### src/rtl/pipe_pkg.sv
// ----------------------------------------------------------------------------
// pipe_pkg : shared state encoding and reset constants for pipe_stage_skid
// Revision : 1.0
// ----------------------------------------------------------------------------
`default_nettype none

package pipe_pkg;

  typedef enum logic [1:0] {
    ST_EMPTY = 2'd0,
    ST_FULL  = 2'd1,
    ST_SKID  = 2'd2
  } state_e;

  localparam logic [31:0] PIPE_RESET_PC = 32'h00003008;
  // Every bit of the NOP payload takes this value; all-zero decodes as a bubble.
  localparam logic        PIPE_NOP_BIT  = 1'b0;

endpackage

`default_nettype wire

### src/rtl/pipe_slot.sv
// ----------------------------------------------------------------------------
// pipe_slot : W-bit payload plus 32-bit PC register with load and clear
// Revision  : 1.0
// ----------------------------------------------------------------------------
`default_nettype none

module pipe_slot
  import pipe_pkg::*;
#(
  parameter int           W        = 64,
  parameter logic [31:0]  RESET_PC = PIPE_RESET_PC,
  parameter logic [W-1:0] NOP_DATA = {W{PIPE_NOP_BIT}}
) (
  input  logic         clk,
  input  logic         reset,
  input  logic         load_i,
  input  logic         clear_i,
  input  logic [W-1:0] data_i,
  input  logic [31:0]  pc_i,
  output logic [W-1:0] data_o,
  output logic [31:0]  pc_o
);

  logic [W-1:0] data_q;
  logic [31:0]  pc_q;

  // Clear wins over load so a flush can never be overridden by a same-cycle load.
  always_ff @(posedge clk or posedge reset) begin
    if (reset) begin
      data_q <= NOP_DATA;
      pc_q   <= RESET_PC;
    end else if (clear_i) begin
      data_q <= NOP_DATA;
      pc_q   <= RESET_PC;
    end else if (load_i) begin
      data_q <= data_i;
      pc_q   <= pc_i;
    end
  end

  assign data_o = data_q;
  assign pc_o   = pc_q;

endmodule

`default_nettype wire

### src/rtl/pipe_stage_skid.sv
// ----------------------------------------------------------------------------
// pipe_stage_skid : valid/ready pipeline stage register with 2-entry skid
//                   buffer; optional perf counters under PIPE_STAGE_PERF_EN
// Revision        : 1.0
// ----------------------------------------------------------------------------
`default_nettype none

module pipe_stage_skid
  import pipe_pkg::*;
#(
  parameter int           W        = 64,
  parameter logic [31:0]  RESET_PC = PIPE_RESET_PC,
  parameter logic [W-1:0] NOP_DATA = {W{PIPE_NOP_BIT}}
) (
  input  logic         clk,
  input  logic         reset,
  input  logic         flush,
  input  logic         in_valid,
  output logic         in_ready,
  input  logic [W-1:0] in_data,
  input  logic [31:0]  in_pc,
  output logic         out_valid,
  input  logic         out_ready,
  output logic [W-1:0] out_data,
`ifdef PIPE_STAGE_PERF_EN
  output logic [31:0]  stall_cnt,
  output logic [31:0]  bubble_cnt,
`endif
  output logic [31:0]  out_pc
);

  state_e       state_q, state_d;
  logic         in_fire, out_fire;
  logic         main_load, main_clear, main_from_skid;
  logic         skid_load, skid_clear;
  logic [W-1:0] skid_data, main_src_data;
  logic [31:0]  skid_pc, main_src_pc;

  // Both handshake outputs decode from the state register only.
  assign in_ready  = (state_q != ST_SKID);
  assign out_valid = (state_q != ST_EMPTY);
  assign in_fire   = in_valid & in_ready;
  assign out_fire  = out_valid & out_ready;

  always_ff @(posedge clk or posedge reset) begin
    if (reset) state_q <= ST_EMPTY;
    else       state_q <= state_d;
  end

  always_comb begin
    state_d        = state_q;
    main_load      = 1'b0;
    main_clear     = 1'b0;
    main_from_skid = 1'b0;
    skid_load      = 1'b0;
    skid_clear     = 1'b0;
    if (flush) begin
      state_d    = ST_EMPTY;
      main_clear = 1'b1;
      skid_clear = 1'b1;
    end else begin
      case (state_q)
        ST_EMPTY: begin
          if (in_fire) begin
            main_load = 1'b1;
            state_d   = ST_FULL;
          end
        end
        ST_FULL: begin
          if (in_fire && out_fire) begin
            main_load = 1'b1;
          end else if (in_fire) begin
            skid_load = 1'b1;
            state_d   = ST_SKID;
          end else if (out_fire) begin
            main_clear = 1'b1;
            state_d    = ST_EMPTY;
          end
        end
        ST_SKID: begin
          if (out_fire) begin
            main_load      = 1'b1;
            main_from_skid = 1'b1;
            skid_clear     = 1'b1;
            state_d        = ST_FULL;
          end
        end
        default: state_d = ST_EMPTY;
      endcase
    end
  end

  assign main_src_data = main_from_skid ? skid_data : in_data;
  assign main_src_pc   = main_from_skid ? skid_pc   : in_pc;

  pipe_slot #(
    .W        (W),
    .RESET_PC (RESET_PC),
    .NOP_DATA (NOP_DATA)
  ) u_main (
    .clk     (clk),
    .reset   (reset),
    .load_i  (main_load),
    .clear_i (main_clear),
    .data_i  (main_src_data),
    .pc_i    (main_src_pc),
    .data_o  (out_data),
    .pc_o    (out_pc)
  );

  pipe_slot #(
    .W        (W),
    .RESET_PC (RESET_PC),
    .NOP_DATA (NOP_DATA)
  ) u_skid (
    .clk     (clk),
    .reset   (reset),
    .load_i  (skid_load),
    .clear_i (skid_clear),
    .data_i  (in_data),
    .pc_i    (in_pc),
    .data_o  (skid_data),
    .pc_o    (skid_pc)
  );

`ifdef PIPE_STAGE_PERF_EN
  logic [31:0] stall_cnt_q, bubble_cnt_q;

  // Counters survive flush; only reset clears them.
  always_ff @(posedge clk or posedge reset) begin
    if (reset) begin
      stall_cnt_q  <= 32'd0;
      bubble_cnt_q <= 32'd0;
    end else begin
      if (out_valid && !out_ready) stall_cnt_q  <= stall_cnt_q + 32'd1;
      if (!out_valid)              bubble_cnt_q <= bubble_cnt_q + 32'd1;
    end
  end

  assign stall_cnt  = stall_cnt_q;
  assign bubble_cnt = bubble_cnt_q;
`endif

endmodule

`default_nettype wire

### config.mk
export PLATFORM = asap7
export DESIGN_NAME = pipe_stage_skid
export DESIGN_NICKNAME = d
export VERILOG_FILES = /design/src/rtl/pipe_pkg.sv /design/src/rtl/pipe_slot.sv /design/src/rtl/pipe_stage_skid.sv
export SDC_FILE = /design/constraint.sdc
export NUM_CORES = 1
export LEC_CHECK = 0
export ABC_AREA = 1
export BUFFER_PORTS_ARGS = -buffer_cell BUFx3_ASAP7_75t_R
export CAP_MARGIN = 20
export CORE_MARGIN = 1.2
export CORE_UTILIZATION = 57
export CORNER = TC
export DETAILED_ROUTE_END_ITERATION = 6
export PLACE_DENSITY = 0.81
export SLEW_MARGIN = 20
export SYNTH_ARGS = -nofsm -noshare
export SYNTH_HDL_FRONTEND = slang
export SYNTH_HIERARCHICAL = 1
export SYNTH_MINIMUM_KEEP_SIZE = 0
export SYNTH_SLANG_ARGS = --single-unit
### constraint.sdc
# times in ps, capacitances in fF
create_clock -name clk -period 1310 [get_ports clk]
set_input_delay 262 -clock clk [delete_from_list [all_inputs] [get_ports clk]]
set_output_delay 262 -clock clk [all_outputs]
set_load 2 [all_outputs]
== Yosys cells after proc, flatten, opt, wreduce, memory -nomap -nowiden ==
Index checks and enable logic that the tools add are counted.
W data, S select, Z words.

* Register bits after elaboration: 194
* Logic and storage cells: 52

* Eq/ne operators: 7
* Mux-type cells: 32
* Bitwise gates (word level): 2
* Reductions and logical operators: 6

{| class="wikitable"
|+ Operators with widths
! cell !! number
|-
| $mux W64 || 5
|-
| $mux W32 || 5
|-
| $mux W1 || 14
|-
| $mux W2 || 6
|-
| $ne A3 B3 Y1 const B || 3
|-
| $pmux W2 S3 || 1
|-
| $reduce_bool A2 Y1 || 3
|-
| $ne A4 B4 Y1 const B || 1
|-
| $reduce_and A4 Y1 || 1
|-
| $pmux W1 S3 || 1
|-
| $and A1 B1 Y1 || 2
|-
| $eq A2 B1 Y1 const B || 1
|-
| $eq A2 B2 Y1 const B || 1
|-
| $logic_not A2 Y1 || 1
|-
| $ne A2 B2 Y1 const B || 1
|-
| $logic_and A1 B1 Y1 || 1
|}

== Logic depth before layout (Yosys ltp) ==
Gate-level depths: netlist of run 1.

* Depth after elaboration: 8
* Mapped depth: 11
* Mapped depth without buffers: 8

== Modules after synthesis ==
Netlist of run 1, hierarchy kept.

{| class="wikitable"
|+ By module, submodules not included
! module !! instances !! cells each !! area each (sq um) !! sequential area each (sq um)
|-
| pipe_slot || 2 || 514 || 74.737 || 36.392
|-
| pipe_stage_skid || 1 || 358 || 34.934 || 0.758
|}

== Worst setup path before layout of run 1 ==
Ideal clock, no wire load.

* Path type: input to register
* Start: input port flush
* End: register u_skid.pc_q[12] (netlist: u_skid/pc_o[12])
* Data arrival time: 489.3 ps
* Required time: 1283.1 ps
* Setup slack: 793.8 ps
* Stages: 9
* Path buffers: 4
* Path through: BUFx2 INVx1 BUFx2 OAI21x1 BUFx4f NOR2x2 BUFx6f INVx2 OAI21x1

* Longest elaborated chain between the ends: 2
* Elaborated cells on any way between the ends: 4
* Classes of those cells: 3 x mux; 1 x reduce/logical

{| class="wikitable"
|+ RTL lines
! what !! RTL line !! text
|-
| start, declared || pipe_stage_skid.sv:17 || <nowiki>input logic flush,</nowiki>
|-
| $mux W1 * || pipe_stage_skid.sv:57 || <nowiki>if (flush) begin</nowiki>
|-
| net skid_clear || pipe_stage_skid.sv:35 || <nowiki>logic skid_load, skid_clear;</nowiki>
|-
| $mux W32 or $reduce_bool A2 Y1 (tied branches) || - ||
|-
| end signal, assigned || pipe_slot.sv:37 || <nowiki>pc_q <= pc_i;</nowiki>
|-
| end, declared || pipe_slot.sv:25 || <nowiki>logic [31:0] pc_q;</nowiki>
|}

The timed path passes the listed nets; every way through them passes the cells marked *.
A chain may end at the register's enable or synchronous reset.

== Worst setup path after layout of run 1 ==
* Start: input port flush
* End: register u_skid.data_q[40] (netlist: u_skid/data_o[40])

* Longest elaborated chain between the ends: 2
* Elaborated cells on any way between the ends: 4
* Classes of those cells: 3 x mux; 1 x reduce/logical

{| class="wikitable"
|+ RTL lines
! what !! RTL line !! text
|-
| $mux W1 * || pipe_stage_skid.sv:57 ||
|-
| net skid_clear || pipe_stage_skid.sv:35 ||
|-
| $mux W64 or $reduce_bool A2 Y1 (tied branches) || - ||
|-
| end signal, assigned || pipe_slot.sv:36 || <nowiki>data_q <= data_i;</nowiki>
|-
| end, declared || pipe_slot.sv:24 || <nowiki>logic [W-1:0] data_q;</nowiki>
|}

Marked as above.

==> results of run 1 <==
==> layout by cell type, fill, tap and decap left out <==
cell type,count
BUFx4,1
BUFx24,2
BUFx3,208
NAND2x2,2
BUFx16f,6
NAND2x1,378
NOR2x2,3
AOI211x1,1
INVx5,4
BUFx6f,2
DFFASRHQNx1,194
OR4x1,1
AOI21x1,192
INVx4,4
INVx3,7
OAI21x1,12
INVx2,3
INVx8,2
AND2x2,1
TIEHIx1,194
AO21x2,1
NAND3x1,99
NOR2x1,196
AO21x1,1
INVx1,196
CKINVDCx5p33,4
BUFx10,18
==> metal layers <==
layer	vias up	routed length, microns	share of wire [%]
M6	0	0	0
M1	4645	-	-
M3	676	1810	50
M5	0	115	3.2
M4	117	333	9.2
M7	-	0	0
M2	6699	1370	38
==> layout make-up <==
class	count	share of cell area, %
flip-flops and latches	194	34.4
clock buffers	19	1.77
multi-input cells	887	42.7
inverters	207	4.39
repair buffers	218	9.96
clock inverters	13	1.03
well taps	132	1.80
tie cells	194	3.97
==> worst min path at each step <==
stage	start	endpoint	slack [ps]	cells after the start
after floorplan	u_main/pc_o[12]$_DFFE_PP1P_	u_main/pc_o[12]$_DFFE_PP1P_	55	1
after global placement	u_skid/pc_o[12]$_DFFE_PP1P_	u_skid/pc_o[12]$_DFFE_PP1P_	56	1
after detailed placement	u_skid/pc_o[3]$_DFFE_PP1P_	u_skid/pc_o[3]$_DFFE_PP1P_	57	1
after CTS	u_skid/pc_o[3]$_DFFE_PP1P_	u_skid/pc_o[3]$_DFFE_PP1P_	56	1
after global routing	u_skid/pc_o[3]$_DFFE_PP1P_	u_skid/pc_o[3]$_DFFE_PP1P_	58	1
final	u_skid/pc_o[3]$_DFFE_PP1P_	u_skid/pc_o[3]$_DFFE_PP1P_	56	1
==> power groups by stage <==
stage                     clock (mW)  combinational (mW)  sequential [mW]
after floorplan                    0              0.0698            0.119
after global placement             0              0.0883            0.120
after detailed placement           0              0.0886            0.120
after CTS                      0.139              0.0889            0.117
after global routing           0.144              0.0960            0.117
final                          0.138              0.0913            0.117
==> registers in the layout (all words and copies together) (netlist names) <==
| signal | flops |
|---|---|
| state_q | 2 |
| u_main/data_o | 64 |
| u_skid/pc_o | 32 |
| u_main/pc_o | 32 |
| u_skid/data_o | 64 |
==> cells in the mapped netlist <==
cell type    number  area [sq um]
BUFx3            30          2.62
NAND2x2           2         0.292
INVx4             2         0.175
NOR2x2            3         0.437
INVx1           200          8.75
BUFx6f           28          4.08
INVx2             3         0.175
BUFx2            29          2.11
OR4x1             1         0.102
DFFASRHQNx1     194          73.5
AOI211x1          1         0.175
AND2x2            1        0.0875
BUFx12f           4          1.05
NOR2x1          196          17.1
BUFx4f            4         0.467
NAND2x1         378          33.1
AOI21x1         192          22.4
TIEHIx1           3         0.131
OAI21x1          12          1.40
AO21x1            2         0.175
INVx3             2         0.146
NAND3x1          99          15.9
==> stage by stage <==
stage | power [mW] | setup slack [ps] | cells
6_report | 0.346 | 645 | 1864
4_1_cts | 0.345 | 676 | 1856
5_1_grt | 0.357 | 657 | 1864
3_5_place_dp | 0.208 | 583 | 1824
2_1_floorplan | 0.189 | 678 | 1577
3_3_place_gp | 0.208 | 581 | 1824
==> critical path, stage by stage <==
cell	delay, ps
BUFx3	22
INVx4	78
OAI21x1	44
BUFx3	81
INVx4	124
NAND3x1	23
NAND2x1	19
==> kinds of logic (layout without fill, tap and decap cells) <==
family	after synthesis	count (layout)	synth area share [%]
simple gates	680	680	36.3
buf+inv	302	457	10.6
compound gates	207	207	13.1
flops	194	194	39.9
other cells	3	194	0.0712
==> results.py, run 1 <==
metrics = {
    "sta": {
        "holdWs_ps": 55.7,
        "fin_skew_ps": 8.02,
        "final_hold_viol_count": 0,
        "finalCritPeriodShare_pct": 50.7,
        "rsz0062_at_grt": "no",
        "tightest_slew_ps": 262,
        "setup_viol": 0,
        "maxSlewViolCount": 0,
        "fin_tns_setup_ps": 0,
        "fmax_ghz": 1.50,
        "slew_headroom_pct": 18.1,
        "fin_crit_ps": 665,
    },
    "finish": {
        "fillers": 1720,
        "drive_gt1_share_pct": 15.5,
        "regArea_sq_um": 73.5,
        "syn2layout_area_growth_pct": 15.9,
        "fin_util_pct": 66.9,
        "multi_input_area_sq_um": 91.2,
        "num-nets-final": 1820,
        "n_antenna_cell": 0,
        "fin_area_sq_um": 214,
    },
    "global_routing": {
        "grt.total_usage_pct": 10.7,
        "grt_max_degree": 98,
        "grt_most_used_layer": "M2",
        "grt_pass1_vias": 11642,
        "gr-total-overflow": 0,
        "use_m2_pct": 25.0,
        "grt.m4_usage_pct": 2.84,
        "grt_pass1_wl_mm": 5.80,
        "m3_usage_pct": 22.2,
    },
    "outcome": {
        "status": "completed",
    },
    "setup_path": {
        "crit_type": "input port to flip-flop",
        "cp.required_ps": 1371,
        "cp-endpoint": "u_skid/data_o[40]$_DFFE_PP0P_",
        "critPathLaunchType": "input port",
        "r2r-end": "u_skid/data_o[40]$_DFFE_PP0P_",
        "endpoint_kind": "flip-flop",
        "reg2reg_slack_ps": 785,
        "cp_data_arrival_time_ps": 726,
        "cp-startpoint": "flush",
        "r2r_start": "state_q[1]$_DFFE_PP0P_",
        "cp_max_fo": 57,
        "ff2ff_path_depth": 7,
    },
    "route": {
        "drcViolationCount": 0,
        "firstDrtPassIters": 4,
        "initialDrtViolationCount": 219,
        "vias": 12137,
        "post_drt_wl_per_cell_microns": 1.94,
        "wl_mm": 3.62,
        "drt-vias-per-instance": 6.51,
        "postRouteAntennaNets": 0,
    },
    "floorplanning": {
        "die_x_microns": 20.4,
        "core-area_sq_um": 319,
        "io_pins": 199,
        "die_h_microns": 20.4,
        "die-area_sq_um": 416,
        "rows": 66,
        "initial_utilization_pct": 57.7,
    },
    "synthesis": {
        "syn_inst": 1386,
        "ys_seq_elements": 194,
        "avgSynthCellArea_sq_um": 0.133,
        "ys_types": 22,
        "ys_warn_count": 34,
        "synth_seq_area_share_pct": 39.9,
        "syn_area_sq_um": 184,
    },
    "power_and_ir_drop": {
        "power_switching_mw": 0.136,
        "ir_drop_mv": 0.732,
        "power_frac_seq_pct": 33.7,
        "p_leak_nw": 152,
        "p_int_mw": 0.210,
        "p_clk_share_pct": 39.9,
        "swShare_pct": 39.3,
        "p_comb_share_pct": 26.4,
        "power_density_mw_per_mm2": 1620,
    },
    "clocking": {
        "clk_path_buf_depth": 2,
        "insertion_delay_ps": 89,
        "cts-resized-gates": 0,
        "cts_root_buffer": "BUFx4",
        "post-cts-setup-buffers": 0,
        "clk_pin_slew_ps": 18,
        "cts_tree": "done",
        "cts_max_level": 4,
        "hold_buffers": 0,
        "numClockSinks": 194,
        "cts_buffers": 17,
    },
    "placement": {
        "post_dp_cell_area_sq_um": 205,
        "routabilityCongestion": 0.532,
        "portBuffers": 198,
        "hpwl_mm": 2.34,
    },
    "run": {
        "maxCapViolCount": 0,
    },
    "min_path": {
        "hold_class": "flip-flop to flip-flop",
    },
}
Note: power is estimated with default switching activity, not from simulation.
==> inputs of run 2 (changes only) <==
--- a/config.mk
+++ b/config.mk
@@ -5,7 +5,7 @@
 export SDC_FILE = /design/constraint.sdc
 export NUM_CORES = 1
 export LEC_CHECK = 0
-export ABC_AREA = 1
+export ABC_AREA = 0
 export BUFFER_PORTS_ARGS = -buffer_cell BUFx3_ASAP7_75t_R
 export CAP_MARGIN = 20
 export CORE_MARGIN = 1.2
==> constraint.sdc (replaced) <==
# times in ps, capacitances in fF
create_clock -name clk -period 650 [get_ports clk]
set_input_delay 130 -clock clk [delete_from_list [all_inputs] [get_ports clk]]
set_output_delay 130 -clock clk [all_outputs]
set_load 2 [all_outputs]
==> run 2 against run 1 <==
Compared with the run above: die area is 5.6% lower; clock power increased by 110%; global-route usage up 0.36 points; sequential power is 94% higher; largest power group unchanged.
==> results.py, run 2 <==
metrics = {
    "min_path": {
        "hold_class": "input port to asynchronous set/reset pin",
    },
    "setup_path": {
        "crit_chain": "BUFx6f > INVx1 > AND3x1 > AND2x2 > BUFx10 > BUFx24 > BUFx24 > OR2x2 > AOI21x1",
        "r2r-end": "u_skid/pc_o[0]$_DFFE_PP0P_",
        "critPathTopFamily": "buffers and inverters",
        "critPathSlowestCell": "BUFx24",
        "cp.required_ps": 712,
        "critPathLaunchType": "flip-flop",
        "cp_max_fo": 102,
        "ff2ff_path_depth": 9,
        "reg2reg_slack_ps": 127,
        "r2r_start": "state_q[0]$_DFFE_PP0P_",
        "cp_data_arrival_time_ps": 585,
        "path_buf_inv": 5,
        "cp-endpoint": "u_skid/pc_o[0]$_DFFE_PP0P_",
        "crit_type": "flip-flop to flip-flop",
        "max_stage_delay_ps": 66,
        "crit_top_cell": "BUFx24",
        "cp-startpoint": "state_q[0]$_DFFE_PP0P_",
        "worst-path-stages": 9,
        "endpoint_kind": "flip-flop",
    },
    "synthesis": {
        "synth.area.top_cells": "DFFASRHQNx1 (43%), AOI21x1 (13%), NAND2x1 (9.5%), OR2x2 (9.5%), AND5x1 (6.5%)",
        "yosysMostFrequentCell": "INVx1",
        "syn_area_sq_um": 173,
        "synth_top_cell_area_share_pct": 42.6,
        "async_flop_share_pct": 100,
        "yosys.area_share.simple_pct": 26.8,
        "synthFlopType": "DFFASRHQNx1",
        "synth_compound_area_share_pct": 18.1,
        "ys_types": 24,
        "synth_common_cells": "INVx1 (199), DFFASRHQNx1 (194), NAND2x1 (188)",
        "synth-xor-area-share_pct": 0,
        "avgSynthCellArea_sq_um": 0.133,
        "yosysTopAreaCell": "DFFASRHQNx1",
        "synth_comb_area_leader": "simple AND/OR/NAND/NOR gates",
        "yosys.area_share.adder_pct": 0,
        "syn_inst": 1298,
        "ys_seq_elements": 194,
        "synth_seq_area_share_pct": 42.6,
        "ys_warn_count": 34,
    },
    "sta": {
        "fin_crit_ps": 523,
        "tightest_slew_ps": 256,
        "fmax_ghz": 1.91,
        "final_hold_viol_count": 0,
        "setup_viol": 0,
        "holdWs_ps": 44.8,
        "fin_tns_setup_ps": 0,
        "slew_headroom_pct": 19.9,
        "fin_skew_ps": 7.19,
        "rsz0062_at_grt": "no",
        "setup_ws_ps": 127,
        "finalCritPeriodShare_pct": 80.4,
        "maxSlewViolCount": 0,
    },
    "floorplanning": {
        "die_x_microns": 19.8,
        "rows": 63,
        "die_h_microns": 19.8,
        "io_pins": 199,
        "initial_utilization_pct": 58.6,
        "die-area_sq_um": 392,
        "core-area_sq_um": 295,
    },
    "route": {
        "drt-vias-per-instance": 7.04,
        "drcViolationCount": 0,
        "initialDrtViolationCount": 211,
        "wl_mm": 3.54,
        "vias": 12328,
        "post_drt_wl_per_cell_microns": 2.02,
        "postRouteAntennaNets": 0,
        "firstDrtPassIters": 4,
    },
    "power_and_ir_drop": {
        "p_int_mw": 0.412,
        "p_leak_nw": 158,
        "p_comb_share_pct": 21.2,
        "p_clk_share_pct": 43.7,
        "power_density_mw_per_mm2": 3250,
        "power_switching_mw": 0.236,
        "ir_drop_mv": 1.83,
        "swShare_pct": 36.4,
        "power_frac_seq_pct": 35.1,
        "p_total_mw": 0.648,
    },
    "finish": {
        "num-nets-final": 1714,
        "fin_util_pct": 67.6,
        "n_antenna_cell": 0,
        "drive_gt1_share_pct": 30.6,
        "final_common_cell": "BUFx3",
        "final_cell_mix": "BUFx3 (213), INVx1 (196), DFFASRHQNx1 (194), TIEHIx1 (194), NAND2x1 (188)",
        "fin_area_sq_um": 199,
        "syn2layout_area_growth_pct": 15.5,
        "layout.cells.non_filler": 1752,
    },
    "clocking": {
        "cts-resized-gates": 0,
        "hold_buffers": 0,
        "numClockSinks": 194,
        "clk_pin_slew_ps": 19,
        "cts_buffers": 17,
        "post-cts-setup-buffers": 0,
        "cts_root_buffer": "BUFx4",
        "cts_max_level": 4,
        "clk_path_buf_depth": 2,
        "insertion_delay_ps": 89,
        "cts_tree": "done",
    },
    "global_routing": {
        "grt.total_usage_pct": 11.1,
        "gr-total-overflow": 0,
        "grt_max_degree": 160,
        "grt_pass1_wl_mm": 5.71,
        "grt_pass1_vias": 11420,
    },
    "placement": {
        "routabilityCongestion": 0.528,
        "hpwl_mm": 2.29,
        "dp_slack_ps": 195,
        "dp.cells": 1718,
        "post_dp_cell_area_sq_um": 192,
        "portBuffers": 198,
    },
    "outcome": {
        "status": "completed",
    },
    "run": {
        "maxCapViolCount": 0,
    },
}
-- run 2: how the worst min path moves through the flow --
| stage | from | endpoint | slack, ps | cells past startpoint |
|---|---|---|---|---|
| floorplan | u_main/data_o[59]$_DFFE_PP0P_ | u_main/data_o[59]$_DFFE_PP0P_ | 70 | 2 |
| detailed placement | u_main/data_o[59]$_DFFE_PP0P_ | u_main/data_o[59]$_DFFE_PP0P_ | 72 | 2 |
| global route | reset | state_q[0]$_DFFE_PP0P_ | 39 | 2 |
| finish | reset | state_q[0]$_DFFE_PP0P_ | 45 | 2 |
| global placement | u_skid/data_o[59]$_DFFE_PP0P_ | u_skid/data_o[59]$_DFFE_PP0P_ | 72 | 2 |
| CTS | reset | state_q[0]$_DFFE_PP0P_ | 42 | 2 |
-- run 2: final cells by class --
class	instances	area [sq um]
clock buffers	20	3.92
tie cells	194	8.49
clock inverters	12	2.22
flip-flops and latches	194	73.5
multi-input cells	783	77.5
inverters	201	8.89
repair buffers	222	21.2
fillers	1568	95.4
well taps	126	3.67
-- run 2: per-layer routing --
layer,wire (microns),vias up,part of all wire [%],GRT usage (%)
M1,-,4610,-,-
M6,0,2,0,0
M2,1260,6616,36,26.5
M5,137,2,3.9,2.97
M4,415,141,12,2.92
M7,1,-,0.028,0
M3,1720,957,49,22.2
-- run 2: kinds of logic after synthesis --
family,after synthesis
AO/OA/AOI/OAI,286
AND/OR/NAND/NOR,497
other,3
flip-flops,194
buffers and inverters,318
-- run 2: power by group through the flow --
stage | Sequential [mW] | Clock [mW] | Combinational, mW
detailed placement | 0.233 | 0 | 0.136
finish | 0.227 | 0.283 | 0.137
floorplan | 0.232 | 0 | 0.103
global route | 0.228 | 0.295 | 0.144
CTS | 0.228 | 0.284 | 0.136
global placement | 0.233 | 0 | 0.135
==> inputs of run 3 (changes only) <==
==> constraint.sdc (replaced) <==
# times in ps, capacitances in fF
create_clock -name clk -period 510 [get_ports clk]
set_input_delay 102 -clock clk [delete_from_list [all_inputs] [get_ports clk]]
set_output_delay 102 -clock clk [all_outputs]
set_load 2 [all_outputs]
==> run 3 against run 2 <==
Compared with the run above: non-clock buffer count is 2 lower; setup slack worse by 17 ps; clock power rose by 19%; sequential power grew 28%; cell count down 0.17%; via count decreased by 0.71%; register-to-register slack worse by 2 ps; flip-flop and latch count unchanged; utilization fell by 0.79 points; critical path depth down 5; critical path type is now flip-flop to primary output; critical endpoint is now in_ready; largest cell class unchanged.
==> results.py, run 3 (synthesis gave the netlist of run 2 again) <==
metrics = {
    "power_and_ir_drop": {
        "ir_drop_mv": 2.58,
        "power_frac_seq_pct": 36.2,
        "p_int_mw": 0.514,
        "p_clk_share_pct": 42.3,
        "power_switching_mw": 0.286,
        "p_leak_nw": 154,
        "p_comb_share_pct": 21.5,
        "power_density_mw_per_mm2": 4060,
        "swShare_pct": 35.7,
        "p_total_mw": 0.801,
    },
    "placement": {
        "dp.cells": 1718,
        "portBuffers": 198,
        "hpwl_mm": 2.32,
        "routabilityCongestion": 0.535,
    },
    "floorplanning": {
        "initial_utilization_pct": 58.6,
        "io_pins": 199,
        "die-area_sq_um": 392,
        "die_h_microns": 19.8,
        "die_x_microns": 19.8,
        "core-area_sq_um": 295,
        "rows": 63,
    },
    "setup_path": {
        "critPathSlowestCell": "DFFASRHQNx1",
        "path_buf_inv": 3,
        "cp_max_fo": 32,
        "critPathLaunchType": "flip-flop",
        "crit_chain": "INVx2 > AND2x2 > INVx1 > BUFx3",
        "cp.required_ps": 408,
        "cp_data_arrival_time_ps": 298,
        "max_stage_delay_ps": 78,
        "crit_type": "flip-flop to primary output",
        "endpoint_kind": "primary output",
        "critPathTopFamily": "buffers and inverters",
    },
    "finish": {
        "fillers": 1558,
        "layout.cells.non_filler": 1749,
        "drive_gt1_share_pct": 30.5,
        "regArea_sq_um": 73.5,
        "final_cell_mix": "BUFx3 (210), INVx1 (196), DFFASRHQNx1 (194), TIEHIx1 (194), NAND2x1 (188)",
        "multi_input_area_sq_um": 77.5,
        "n_antenna_cell": 0,
        "syn2layout_area_growth_pct": 14.1,
        "num-nets-final": 1712,
        "final_common_cell": "BUFx3",
    },
    "global_routing": {
        "m3_usage_pct": 22.5,
        "grt_pass1_wl_mm": 5.66,
        "grt_most_used_layer": "M2",
        "grt_max_degree": 102,
        "use_m2_pct": 25.9,
        "grt.m4_usage_pct": 2.88,
        "grt.total_usage_pct": 11.0,
        "gr-total-overflow": 0,
        "grt_pass1_vias": 11275,
    },
    "clocking": {
        "cts-resized-gates": 0,
        "clk_pin_slew_ps": 18,
        "numClockSinks": 194,
        "post-cts-setup-buffers": 0,
        "hold_buffers": 0,
        "cts_tree": "done",
        "insertion_delay_ps": 88,
        "cts_max_level": 4,
        "clk_path_buf_depth": 2,
        "cts_buffers": 17,
        "cts_root_buffer": "BUFx4",
    },
    "outcome": {
        "status": "completed",
    },
    "sta": {
        "holdWs_ps": 20.0,
        "fmax_ghz": 2.50,
        "final_hold_viol_count": 0,
        "fin_skew_ps": 6.24,
        "fin_crit_ps": 400,
        "slew_headroom_pct": 39.9,
        "setup_viol": 0,
        "rsz0062_at_grt": "no",
        "fin_tns_setup_ps": 0,
        "maxSlewViolCount": 0,
        "tightest_slew_ps": 192,
        "finalCritPeriodShare_pct": 78.4,
    },
    "route": {
        "drt-vias-per-instance": 7.00,
        "initialDrtViolationCount": 245,
        "postRouteAntennaNets": 0,
        "firstDrtPassIters": 4,
        "drcViolationCount": 0,
        "post_drt_wl_per_cell_microns": 2.03,
        "wl_mm": 3.54,
        "vias": 12240,
    },
    "run": {
        "maxCapViolCount": 0,
    },
    "min_path": {
        "hold_class": "input port to asynchronous set/reset pin",
    },
}
-- run 3: stage by stage --
step	area [sq um]	setup WS, ps	utilization [%]
finish	197	110	66.8
global route	197	95.6	66.8
CTS	197	109	66.8
detailed placement	192	129	65.1
global placement	192	131	65.1
floorplan	181	38.3	-
-- run 3: path summary, 6_finish.rpt --
kind                       depth (start not counted)                       endpoint  slack (ps)                     startpoint
max in group asynchronous                          3  u_skid/data_o[19]$_DFFE_PP0P_         333                          reset
min                                                2         state_q[1]$_DFFE_PP0P_          20                          reset
min in group clk                                   3     u_skid/pc_o[6]$_DFFE_PP0P_          35                       in_pc[6]
max reg2reg                                        6     u_main/pc_o[3]$_DFFE_PP1P_         126         state_q[1]$_DFFE_PP0P_
min reg2reg                                        2  u_main/data_o[59]$_DFFE_PP0P_          71  u_main/data_o[59]$_DFFE_PP0P_
max                                                4                       in_ready         110         state_q[1]$_DFFE_PP0P_
-- run 3: area by class of cell --
| class | count | share of cell area, % |
|---|---|---|
| Clock inverter | 10 | 0.577 |
| Inverter | 201 | 4.51 |
| Sequential cell | 194 | 37.3 |
| Clock buffer | 21 | 1.97 |
| Timing Repair Buffer | 220 | 10.1 |
| Multi-Input combinational cell | 783 | 39.3 |
| Tie cell | 194 | 4.31 |
| Tap cell | 126 | 1.86 |
-- run 3: power by group through the flow --
stage | clock network, mW | registers (mW) | logic (mW)
2_1_floorplan | 0 | 0.296 | 0.131
3_3_place_gp | 0 | 0.297 | 0.171
3_5_place_dp | 0 | 0.297 | 0.172
4_1_cts | 0.340 | 0.290 | 0.172
5_1_grt | 0.354 | 0.290 | 0.181
6_report | 0.338 | 0.290 | 0.172
-- run 3: layer usage --
layer | part of all wire (%) | wire [microns]
M3 | 50 | 1760
M4 | 11 | 394
M5 | 3.7 | 132
M2 | 35 | 1250
M7 | 0 | 0
M6 | 0 | 0
